**src/rtl/mem_rd_arbiter_if.sv**
```systemverilog
// AXI read channel bundle (AR + R, 32-bit data) used for both requester ports and the memory port.
interface mem_rd_arbiter_if #(
   parameter int ID_W = 4
);
   logic            arvalid;
   logic [31:0]     araddr;
   logic [ID_W-1:0] arid;
   logic [7:0]      arlen;
   logic [1:0]      arburst;
   logic [2:0]      arsize;
   logic            arready;
   logic            rvalid;
   logic [31:0]     rdata;
   logic [1:0]      rresp;
   logic [ID_W-1:0] rid;
   logic            rlast;
   logic            rready;

   modport master (output arvalid, araddr, arid, arlen, arburst, arsize, rready,
                   input  arready, rvalid, rdata, rresp, rid, rlast);
   // Requesters do not supply arsize; the arbiter always issues 4-byte beats.
   modport slave  (input  arvalid, araddr, arid, arlen, arburst, rready,
                   output arready, rvalid, rdata, rresp, rid, rlast);
endinterface

```
**src/rtl/mem_rd_arbiter.sv**
```systemverilog
// Two-requester AXI read arbiter: one whole burst per grant, R beats steered to the owner until RLAST.
//  state | meaning
//  IDLE  | no owner; grant decided from pending arvalid on the next edge
//  ADDR  | AR of grant_q forwarded, waiting for axi arready
//  DATA  | R beats steered to grant_q until the RLAST handshake
module mem_rd_arbiter #(
   parameter bit FIXED_PRIO = 1'b0,
   parameter int ID_W       = 4
) (
   input  logic             clk_i,
   input  logic             rst_i,
   mem_rd_arbiter_if.slave  m0,
   mem_rd_arbiter_if.slave  m1,
   mem_rd_arbiter_if.master axi
);
   typedef enum logic [1:0] {IDLE = 2'd0, ADDR = 2'd1, DATA = 2'd2} state_e;

   state_e state_q, state_d;
   logic   grant_q, grant_d;
   logic   prio_q, prio_d;
   logic   rready_sel;
   logic   burst_done;

   assign rready_sel = grant_q ? m1.rready : m0.rready;
   assign burst_done = (state_q == DATA) && axi.rvalid && rready_sel && axi.rlast;

   always_ff @(posedge clk_i or posedge rst_i) begin
      if (rst_i) begin
         state_q <= IDLE;
         grant_q <= 1'b0;
         prio_q  <= 1'b0;
      end else begin
         state_q <= state_d;
         grant_q <= grant_d;
         prio_q  <= prio_d;
      end
   end

   always_comb begin
      state_d = state_q;
      grant_d = grant_q;
      prio_d  = prio_q;
      case (state_q)
         IDLE: begin
            if (m0.arvalid || m1.arvalid) begin
               state_d = ADDR;
               if (m0.arvalid && m1.arvalid) grant_d = FIXED_PRIO ? 1'b0 : prio_q;
               else                          grant_d = m1.arvalid;
            end
         end
         ADDR: begin
            if (axi.arready) state_d = DATA;
         end
         DATA: begin
            // The requester that just finished yields to the other one next time.
            if (burst_done) begin
               state_d = IDLE;
               prio_d  = ~grant_q;
            end
         end
         default: state_d = IDLE;
      endcase
   end

   always_comb begin
      axi.arvalid = (state_q == ADDR);
      axi.araddr  = grant_q ? m1.araddr  : m0.araddr;
      axi.arid    = grant_q ? m1.arid    : m0.arid;
      axi.arlen   = grant_q ? m1.arlen   : m0.arlen;
      axi.arburst = grant_q ? m1.arburst : m0.arburst;
      axi.arsize  = 3'd2;
      axi.rready  = 1'b0;
      m0.arready  = 1'b0;
      m1.arready  = 1'b0;
      m0.rvalid   = 1'b0;
      m1.rvalid   = 1'b0;
      m0.rlast    = 1'b0;
      m1.rlast    = 1'b0;
      m0.rdata    = axi.rdata;
      m1.rdata    = axi.rdata;
      m0.rresp    = axi.rresp;
      m1.rresp    = axi.rresp;
      m0.rid      = axi.rid;
      m1.rid      = axi.rid;
      if (state_q == ADDR) begin
         m0.arready = ~grant_q & axi.arready;
         m1.arready =  grant_q & axi.arready;
      end
      if (state_q == DATA) begin
         axi.rready = rready_sel;
         m0.rvalid  = ~grant_q & axi.rvalid;
         m1.rvalid  =  grant_q & axi.rvalid;
         m0.rlast   = ~grant_q & axi.rlast;
         m1.rlast   =  grant_q & axi.rlast;
      end
   end
endmodule

```
**src/flat_wrapper.sv**
```systemverilog
// flat-port wrapper written by rule: the top's interface ports become plain ports
module mem_rd_arbiter_flat 
#(
   parameter bit FIXED_PRIO = 1'b0,
   parameter int ID_W       = 4
)
  (clk_i, rst_i, m0_arvalid, m0_araddr, m0_arid, m0_arlen, m0_arburst, m0_rready, m0_arready, m0_rvalid, m0_rdata, m0_rresp, m0_rid, m0_rlast, m1_arvalid, m1_araddr, m1_arid, m1_arlen, m1_arburst, m1_rready, m1_arready, m1_rvalid, m1_rdata, m1_rresp, m1_rid, m1_rlast, axi_arvalid, axi_araddr, axi_arid, axi_arlen, axi_arburst, axi_arsize, axi_rready, axi_arready, axi_rvalid, axi_rdata, axi_rresp, axi_rid, axi_rlast);
  mem_rd_arbiter_if #(.ID_W(ID_W)) m0_i ();
  mem_rd_arbiter_if #(.ID_W(ID_W)) m1_i ();
  mem_rd_arbiter_if #(.ID_W(ID_W)) axi_i ();
  input  logic clk_i;
  input  logic rst_i;
  input wire logic [$bits(m0_i.arvalid)-1:0] m0_arvalid;
  input wire logic [$bits(m0_i.araddr)-1:0] m0_araddr;
  input wire logic [$bits(m0_i.arid)-1:0] m0_arid;
  input wire logic [$bits(m0_i.arlen)-1:0] m0_arlen;
  input wire logic [$bits(m0_i.arburst)-1:0] m0_arburst;
  input wire logic [$bits(m0_i.rready)-1:0] m0_rready;
  output wire logic [$bits(m0_i.arready)-1:0] m0_arready;
  output wire logic [$bits(m0_i.rvalid)-1:0] m0_rvalid;
  output wire logic [$bits(m0_i.rdata)-1:0] m0_rdata;
  output wire logic [$bits(m0_i.rresp)-1:0] m0_rresp;
  output wire logic [$bits(m0_i.rid)-1:0] m0_rid;
  output wire logic [$bits(m0_i.rlast)-1:0] m0_rlast;
  input wire logic [$bits(m1_i.arvalid)-1:0] m1_arvalid;
  input wire logic [$bits(m1_i.araddr)-1:0] m1_araddr;
  input wire logic [$bits(m1_i.arid)-1:0] m1_arid;
  input wire logic [$bits(m1_i.arlen)-1:0] m1_arlen;
  input wire logic [$bits(m1_i.arburst)-1:0] m1_arburst;
  input wire logic [$bits(m1_i.rready)-1:0] m1_rready;
  output wire logic [$bits(m1_i.arready)-1:0] m1_arready;
  output wire logic [$bits(m1_i.rvalid)-1:0] m1_rvalid;
  output wire logic [$bits(m1_i.rdata)-1:0] m1_rdata;
  output wire logic [$bits(m1_i.rresp)-1:0] m1_rresp;
  output wire logic [$bits(m1_i.rid)-1:0] m1_rid;
  output wire logic [$bits(m1_i.rlast)-1:0] m1_rlast;
  output wire logic [$bits(axi_i.arvalid)-1:0] axi_arvalid;
  output wire logic [$bits(axi_i.araddr)-1:0] axi_araddr;
  output wire logic [$bits(axi_i.arid)-1:0] axi_arid;
  output wire logic [$bits(axi_i.arlen)-1:0] axi_arlen;
  output wire logic [$bits(axi_i.arburst)-1:0] axi_arburst;
  output wire logic [$bits(axi_i.arsize)-1:0] axi_arsize;
  output wire logic [$bits(axi_i.rready)-1:0] axi_rready;
  input wire logic [$bits(axi_i.arready)-1:0] axi_arready;
  input wire logic [$bits(axi_i.rvalid)-1:0] axi_rvalid;
  input wire logic [$bits(axi_i.rdata)-1:0] axi_rdata;
  input wire logic [$bits(axi_i.rresp)-1:0] axi_rresp;
  input wire logic [$bits(axi_i.rid)-1:0] axi_rid;
  input wire logic [$bits(axi_i.rlast)-1:0] axi_rlast;
  assign m0_i.arvalid = m0_arvalid;
  assign m0_i.araddr = m0_araddr;
  assign m0_i.arid = m0_arid;
  assign m0_i.arlen = m0_arlen;
  assign m0_i.arburst = m0_arburst;
  assign m0_i.rready = m0_rready;
  assign m0_arready = m0_i.arready;
  assign m0_rvalid = m0_i.rvalid;
  assign m0_rdata = m0_i.rdata;
  assign m0_rresp = m0_i.rresp;
  assign m0_rid = m0_i.rid;
  assign m0_rlast = m0_i.rlast;
  assign m1_i.arvalid = m1_arvalid;
  assign m1_i.araddr = m1_araddr;
  assign m1_i.arid = m1_arid;
  assign m1_i.arlen = m1_arlen;
  assign m1_i.arburst = m1_arburst;
  assign m1_i.rready = m1_rready;
  assign m1_arready = m1_i.arready;
  assign m1_rvalid = m1_i.rvalid;
  assign m1_rdata = m1_i.rdata;
  assign m1_rresp = m1_i.rresp;
  assign m1_rid = m1_i.rid;
  assign m1_rlast = m1_i.rlast;
  assign axi_arvalid = axi_i.arvalid;
  assign axi_araddr = axi_i.araddr;
  assign axi_arid = axi_i.arid;
  assign axi_arlen = axi_i.arlen;
  assign axi_arburst = axi_i.arburst;
  assign axi_arsize = axi_i.arsize;
  assign axi_rready = axi_i.rready;
  assign axi_i.arready = axi_arready;
  assign axi_i.rvalid = axi_rvalid;
  assign axi_i.rdata = axi_rdata;
  assign axi_i.rresp = axi_rresp;
  assign axi_i.rid = axi_rid;
  assign axi_i.rlast = axi_rlast;
  mem_rd_arbiter #(.FIXED_PRIO(FIXED_PRIO), .ID_W(ID_W)) u_core (.clk_i(clk_i), .rst_i(rst_i), .m0(m0_i), .m1(m1_i), .axi(axi_i));
endmodule
```
**config.mk**
```make
export PLATFORM = ihp-sg13g2
export DESIGN_NAME = mem_rd_arbiter_flat
export DESIGN_NICKNAME = d
export VERILOG_FILES = /design/src/rtl/mem_rd_arbiter_if.sv /design/src/rtl/mem_rd_arbiter.sv /design/src/flat_wrapper.sv
export SDC_FILE = /design/constraint.sdc
export NUM_CORES = 1
export LEC_CHECK = 0
export ABC_AREA = 1
export BUFFER_PORTS_ARGS = -buffer_cell sg13g2_buf_2
export CAP_MARGIN = 20
export CORE_ASPECT_RATIO = 0.9
export CORE_MARGIN = 35
export CORE_UTILIZATION = 28
export CTS_CLUSTER_SIZE = 4
export DETAILED_ROUTE_END_ITERATION = 10
export MAX_ROUTING_LAYER = Metal4
export PLACE_DENSITY = 0.83
export SYNTH_ARGS = -nofsm -noshare
export SYNTH_HDL_FRONTEND = slang
export SYNTH_SLANG_ARGS = --single-unit
```
**constraint.sdc**
```tcl
create_clock -name clk_i -period 0.8 [get_ports clk_i]
set_input_delay 0.08 -clock clk_i [delete_from_list [all_inputs] [get_ports clk_i]]
set_output_delay 0.08 -clock clk_i [all_outputs]
set_load 0.05 [all_outputs]
```
; ---- Word-level counts from Yosys, hierarchy flattened
; Cells that the tools add are included.
[classes]
eq_ne = 5
n_mux = 17
n_bitwise = 7
reduce_logical = 9
[op_table]
columns = operator, n
row1 = 32-bit two-way mux, 1
row2 = 1-bit two-way mux, 9
row3 = 2-bit two-way mux, 4
row4 = 8-bit two-way mux, 1
row5 = 1-bit AND, 6
row6 = "2-bit by 1-bit inequality test with 1-bit output, second input constant", 3
row7 = 2-bit one-hot mux with 3 select lines, 1
row8 = 1-bit logical AND, 4
row9 = 4-bit two-way mux, 1
row10 = 2-bit AND reduction, 2
row11 = 3-bit AND reduction, 1
row12 = "2-bit by 1-bit == test with 1-bit output, second input constant", 1
row13 = "2-bit == test, second input constant", 1
row14 = 2-bit zero test, 1
row15 = 1-bit logical OR, 1
row16 = 1-bit inverter, 1
[totals]
regBits = 4
input_bits = 139
out_inout_bits = 133
word_cells = 41

; ---- Logic depth before layout (Yosys ltp)
; Gate-level depths: netlist of the first run.
[logic_depth]
word_depth = 6
depth_mapped = 7
mapped_depth_nobuf = 6

; ---- Worst setup path before layout of the first run
; Ideal clock, no wire load.
[synth_path]
path_kind = flip-flop to output port
from = register u_core.state_q[0]
to = output m0_arready
arrival_time_ns = 1.118
required_ns = 0.720
slack_ns = -0.398
stages_incl_launch_ff = 5
n_path_buf = 0
cell_sequence = dfrbpq_1 -> inv_1 -> nor2_1 -> nand2_1 -> nor2_1
[synth_via]
elab_chain_cells = 2
[synth_lines]
columns = item, line_no
row1 = "start, declared", mem_rd_arbiter.sv:18  ; state_e state_q, state_d;
row2 = "start signal, assigned", mem_rd_arbiter.sv:33  ; state_q <= state_d;
row3 = 2-bit by 1-bit == test with 1-bit output, n/a
row4 = named net axi_arvalid, flat_wrapper.sv:37  ; output wire logic [$bits(axi_i.arvalid)-1:0] axi_arvalid;
row5 = 1-bit two-way mux, mem_rd_arbiter.sv:85  ; if (state_q == ADDR) begin
row6 = "end, declared", flat_wrapper.sv:19  ; output wire logic [$bits(m0_i.arready)-1:0] m0_arready;
; The timed path passes the listed nets, and every way through them passes these cells.

; ---- Final worst setup path of the first run
[layout_path]
from = register u_core.grant_q
to = output axi_arid[1]
[layout_via]
elab_chain_cells = 1
[layout_lines]
columns = item, line_no
row1 = "start, declared", mem_rd_arbiter.sv:19  ; logic grant_q, grant_d;
row2 = "start signal, assigned", mem_rd_arbiter.sv:34  ; grant_q <= grant_d;
row3 = 4-bit two-way mux, mem_rd_arbiter.sv:68  ; axi.arid = grant_q ? m1.arid : m0.arid;
row4 = "end, declared", flat_wrapper.sv:39  ; output wire logic [$bits(axi_i.arid)-1:0] axi_arid;
; No other way between the ends.

==> metrics, run 1 <==
Worst-path clk slew ~0.03 ns; Routed WL 11440 microns; RSZ-0062 raised after global routing true; vias in the first global route around 1400; clock skew slightly below 0.0008 ns; crit path kind flop to output pin; FP Rows 21; Layout area overhead 82.65%; area of the multi-input gates 0.001130 sq mm; violated checks negative setup slack; pre-CTS setup slack -0.03893 ns; cts bufs inserted 3; antenna-violating nets left 0; Ys Warns 1; Total GRT Usage 0.07792; fin crit share 1.159; final slew viol count 0; CTS tree built; Die Y between 150 and 200 microns; fmax approximately 1100 MHz; reg-to-reg slack, setup -0.07 ns; Yosys top cell by area mux2_1; status complete, but fails checks; total number of vias ~1400; share of cells above drive strength 1 0.7122; CTS Sinks 4; register area about 200 sq um; Max IR drop VDD approximately 0.0074 V; CP Launch Type flop; core footprint 0.007239 sq mm; drt drc 0; Mean Syn Cell Area 12.28 sq um; detailed placement HPWL between 9000 and 10000 microns; Tightest Pin Transition roughly 0.14 ns; I/O Buffers roughly 150; first-pass GRT wire length between 10000 and 15000 microns; clock root buffer buf_4; n_diodes 0; max_cap viols 0; Final Setup Violations between 50 and 60; Max-slew headroom 0.9451; clk buf depth 2; Hold WC Path Type input pin to flop; Die ar. about 0.025 sq mm; Worst Path Arrival about 0.85 ns; number of I/O pins roughly 270; initial antenna violation count 0; CP Capture Type output pin; Well Taps 0; RePlAce Congestion 0.7866; commonest cells after routing, fill and taps aside buf_2, mux2_1, buf_8; vias per cell 5.022; top post-synthesis cells by area mux2_1, buf_1, dfrbpq_1; Seq/Total Area, Yosys 0.09278; #FFs+latches synth 4; Starting Density 0.2917; Hold Buf Count CTS 0; Layout Nets 411; gr ovfl total 0; Hold Vio Cnt, Final 0; Pwr per Cell Area 1369 mW/mm^2; post-route minimum period roughly 0.9 ns; wire per inst between 40 and 50 microns; CP required 0.72 ns; fillers 377; CTS HTree Levels 1; Worst-Skew Late Latency around 0.15 ns; top cell type's share of synthesized area 0.3952; max-fanout violation count 0; Pwr Total 5.281 mW; Post-Syn Area 0.002112 sq mm; commonest non-fill, non-tap cell in the layout buf_2; Final WS setup -0.1275 ns; First DRT Iteration DRCs between 100 and 150; cells after synthesis about 170; Static Leak approximately 270 nW; Max FO, Critical Path 6; largest net degree at the start of global routing 9; DIE WIDTH 161.5 microns; DR pass1 iterations 4; Yosys cell types 19
## cells in the mapped netlist (all sizes together)
cell type and count:
nor2 5, a21oi 2, dfrbpq 4, tiehi 1, buf 85, nor3 5, mux2 46, nand2b 4
o21ai 1, nand4 2, nand3 1, tielo 1, inv 8, nand2 7
## cell type report
cell class / instances / share of cell area
timing repair buffer: 179 / 0.6195
multi-input combinational: 73 / 0.2930
sequential: 4 / 0.05174
inverter: 8 / 0.01693
clock buffer: 4 / 0.01317
tie: 3 / 0.005644
## power breakdown
group,total (mW),internal (mW),switching [mW]
Sequential,0.463,0.408,0.0546
Combinational,4.61,2.41,2.21
Clock,0.203,0.150,0.0530
Total,5.28,2.97,2.32
## worst max-delay path, cell delays in order, from the launching register on
cell      delay [ns]
dfrbpq_2        0.22
buf_8           0.10
buf_8           0.08
mux2_1          0.18
buf_8           0.10
## metal layers
metal / share of wire / GRT usage / vias to the layer above / wire length [microns]
Metal3: 0.52 / 0.1066 / 33 / 5904
Metal4: 0.013 / 0.0001765 / 0 / 151
Metal1: - / - / 683 / -
Metal5: 0 / - / - / 0
Metal2: 0.47 / 0.1198 / 645 / 5385
## metrics by stage
stage               instances  TNS, ns    util  cell area (sq um)  hold slack, ns
floorplan                 173  -0.4456       -               2152          0.1883
global placement          258  -0.2754  0.4123               2985          0.1603
detailed placement        258  -0.7313  0.4123               2985          0.1603
CTS                       265   -5.775  0.4987               3611          0.1340
finish                    271   -5.346  0.5328               3857          0.1269
global route              271   -7.608  0.5328               3857          0.1354
## registers in the layout, indices dropped and copies added (netlist names)
signal and flops:
u_core.grant_q 1, u_core.prio_q 1, u_core.state_q 2
## kinds of logic after synthesis
group,after synthesis,share of synthesized area
AO/OA/AOI/OAI,3,0.01289
buffers and inverters,93,0.3926
flip-flops,4,0.09278
multiplexers,46,0.3952
other,2,0.006873
AND/OR/NAND/NOR,24,0.09966
## worst paths after layout
| path | start | end | cells past startpoint |
|---|---|---|---|
| min in group asynchronous | rst_i | u_core.state_q[1]$_DFFE_PP0P_ | 2 |
| worst max register to register | u_core.grant_q$_DFFE_PP0P_ | u_core.prio_q$_DFFE_PP0P_ | 9 |
| max in group asynchronous | rst_i | u_core.grant_q$_DFFE_PP0P_ | 2 |
| worst max-delay path | u_core.grant_q$_DFFE_PP0P_ | axi_arid[1] | 4 |
| worst min register to register | u_core.prio_q$_DFFE_PP0P_ | u_core.prio_q$_DFFE_PP0P_ | 2 |
| worst min-delay path | axi_arready | u_core.state_q[1]$_DFFE_PP0P_ | 3 |
## timing repair
action                     in CTS  in global routing
gates resized for setup        85                 21
setup buffers                   3                  6
pin swaps                       3                  3
setup endpoints to repair      55                 56
Note: power is estimated with default switching activity, not from simulation.
==> run 2: changes to the inputs <==
- BUFFER_PORTS_ARGS: -buffer_cell sg13g2_buf_2 -> not set
- CORE_AREA: not set -> 35 35 98 101
- CORE_ASPECT_RATIO: 0.9 -> not set
- CORE_MARGIN: 35 -> not set
- CORE_UTILIZATION: 28 -> not set
- DIE_AREA: not set -> 0 0 133 136
- DONT_BUFFER_PORTS: not set -> 1
- PLACE_DENSITY: 0.83 -> 0.69
==> metrics, run 2 (same netlist as run 1, synthesis figures left out) <==
Die ar. about 0.018 sq mm; commonest non-fill, non-tap cell in the layout buf_8; Hold WC Path Type input pin to flop; Worst-Skew Late Latency around 0.14 ns; Final WS setup -0.1516 ns; wire per inst about 70 microns; Largest register FFs 2; Util after Layout 0.8430; vias per cell just under 7; reg2reg start u_core.grant_q$_DFFE_PP0P_; Max-slew headroom 0.9356; Pwr Total ~5.6 mW; CP Launch Type flop; vias in the first global route 1177; CTS HTree Levels 1; DR WL Metal4 153 microns; placed insts ~150; CP required between 0.7 and 0.8 ns; Top Layer Used Metal4; Worst-path clk slew 0.04 ns; Layout Cells excl Fill 171; status complete, but fails checks; total number of vias around 1200; biggest regs u_core.state_q: 2 flops, u_core.grant_q: 1 flops, u_core.prio_q: 1 flops; max_cap viols 0; clock root buffer buf_2; Pwr per Cell Area approximately 1700 mW/mm^2; share of cells above drive strength 1 0.5497; number of I/O pins around 270; Routed WL about 12000 microns; RePlAce Congestion 0.8795; CTS Sinks 4; crit path kind flop to output pin; drt drc 0; routed wl Metal3 around 6000 microns; post-route minimum period around 0.95 ns; Starting Density 0.5553; worst hold margin slightly above 0.06 ns; area of the multi-input gates roughly 0.0011 sq mm; initial antenna violation count 0; fin crit share 1.189; FP Rows 16; Well Taps 0; Max IR drop VDD 0.01185 V; fillers about 110; Post-DP Area ~0.0028 sq mm; antenna-violating nets left 0; Hold Vio Cnt, Final 0; HP Start m1_arvalid; Hold Buf Count CTS 0; n_diodes 0; clock skew around 0.0016 ns; DIE WIDTH around 130 microns; Final Setup Violations 55; Die Y 136 microns; Worst Path Arrival about 0.87 ns; final slew viol count 0; First DRT Iteration DRCs 77; Total GRT Usage 0.1166; core footprint 0.003803 sq mm; Static Leak approximately 96 nW; CTS tree built; commonest cells after routing, fill and taps aside buf_8, mux2_1, buf_1; setup_tns -6.059 ns; Layout area overhead 51.80%; pre-CTS setup slack -0.1301 ns; first-pass GRT wire length roughly 15000 microns; DR pass1 iterations 4; detailed placement HPWL about 11000 microns; Max FO, Critical Path 8; max-fanout violation count 0; clk buf depth 2; CP startpoint u_core.grant_q$_DFFE_PP0P_; CP Capture Type output pin; Tightest Pin Transition about 0.16 ns; largest net degree at the start of global routing 9; I/O Buffers 0; violated checks negative setup slack; RSZ-0062 raised after global routing true; gr ovfl total 0; fmax roughly 1100 MHz; register area between 200 and 250 sq um; WL Metal2 5737 microns; Layout Nets around 310; final design area excluding fillers 0.003206 sq mm; Top reg by flops u_core.state_q; cts bufs inserted 3
## run 2: changes by cell type in the layout (fill, tap and decap cells not counted), moves of 2 or more
| cell | change |
|---|---|
| buf_4 | -32 |
| buf_8 | +25 |
| buf_16 | +2 |
| buf_2 | -95 |
## run 2: repair_timing
| action | in CTS | in global routing |
|---|---|---|
| cloned | 0 | 0 |
| setup buffers | 8 | 7 |
| pin swaps | 2 | 8 |
| gates resized for setup | 14 | 16 |
| setup endpoints to repair | 56 | 56 |
## run 2: final timing paths
kind                                            endpoint  slack [ns]  depth (start not counted)
setup / recovery                          axi_araddr[26]       -0.15                          5
hold / removal                u_core.grant_q$_DFFE_PP0P_        0.06                          2
setup reg to reg               u_core.prio_q$_DFFE_PP0P_       -0.13                          9
hold reg to reg                u_core.prio_q$_DFFE_PP0P_        0.30                          2
max in group asynchronous      u_core.prio_q$_DFFE_PP0P_        0.63                          1
min in group asynchronous  u_core.state_q[1]$_DFFE_PP0P_        0.15                          1
## run 2: area by class of cell
cell class,instances,area share
repair buffers,79,0.5490
flip-flops and latches,4,0.06282
multi-input cells,73,0.3526
inverters,8,0.01811
tie cells,3,0.006791
clock buffers,4,0.01075
## run 2: critical path, stage by stage, from the launching register on
cell and delay [ns]:
dfrbpq_2 0.21, buf_2 0.09, buf_8 0.08, buf_16 0.07
mux2_1 0.18, buf_8 0.11
## run 2: layer usage
metal	up-vias	global-route usage
Metal5	-	-
Metal4	0	0.003043
Metal3	53	0.1470
Metal2	619	0.1909
Metal1	482	-
## run 2: power breakdown
part           total, mW  internal [mW]  switching (mW)
Combinational       4.98           2.65            2.34
Clock              0.143         0.0873          0.0556
Sequential         0.461          0.411          0.0491
Total               5.59           3.14            2.44
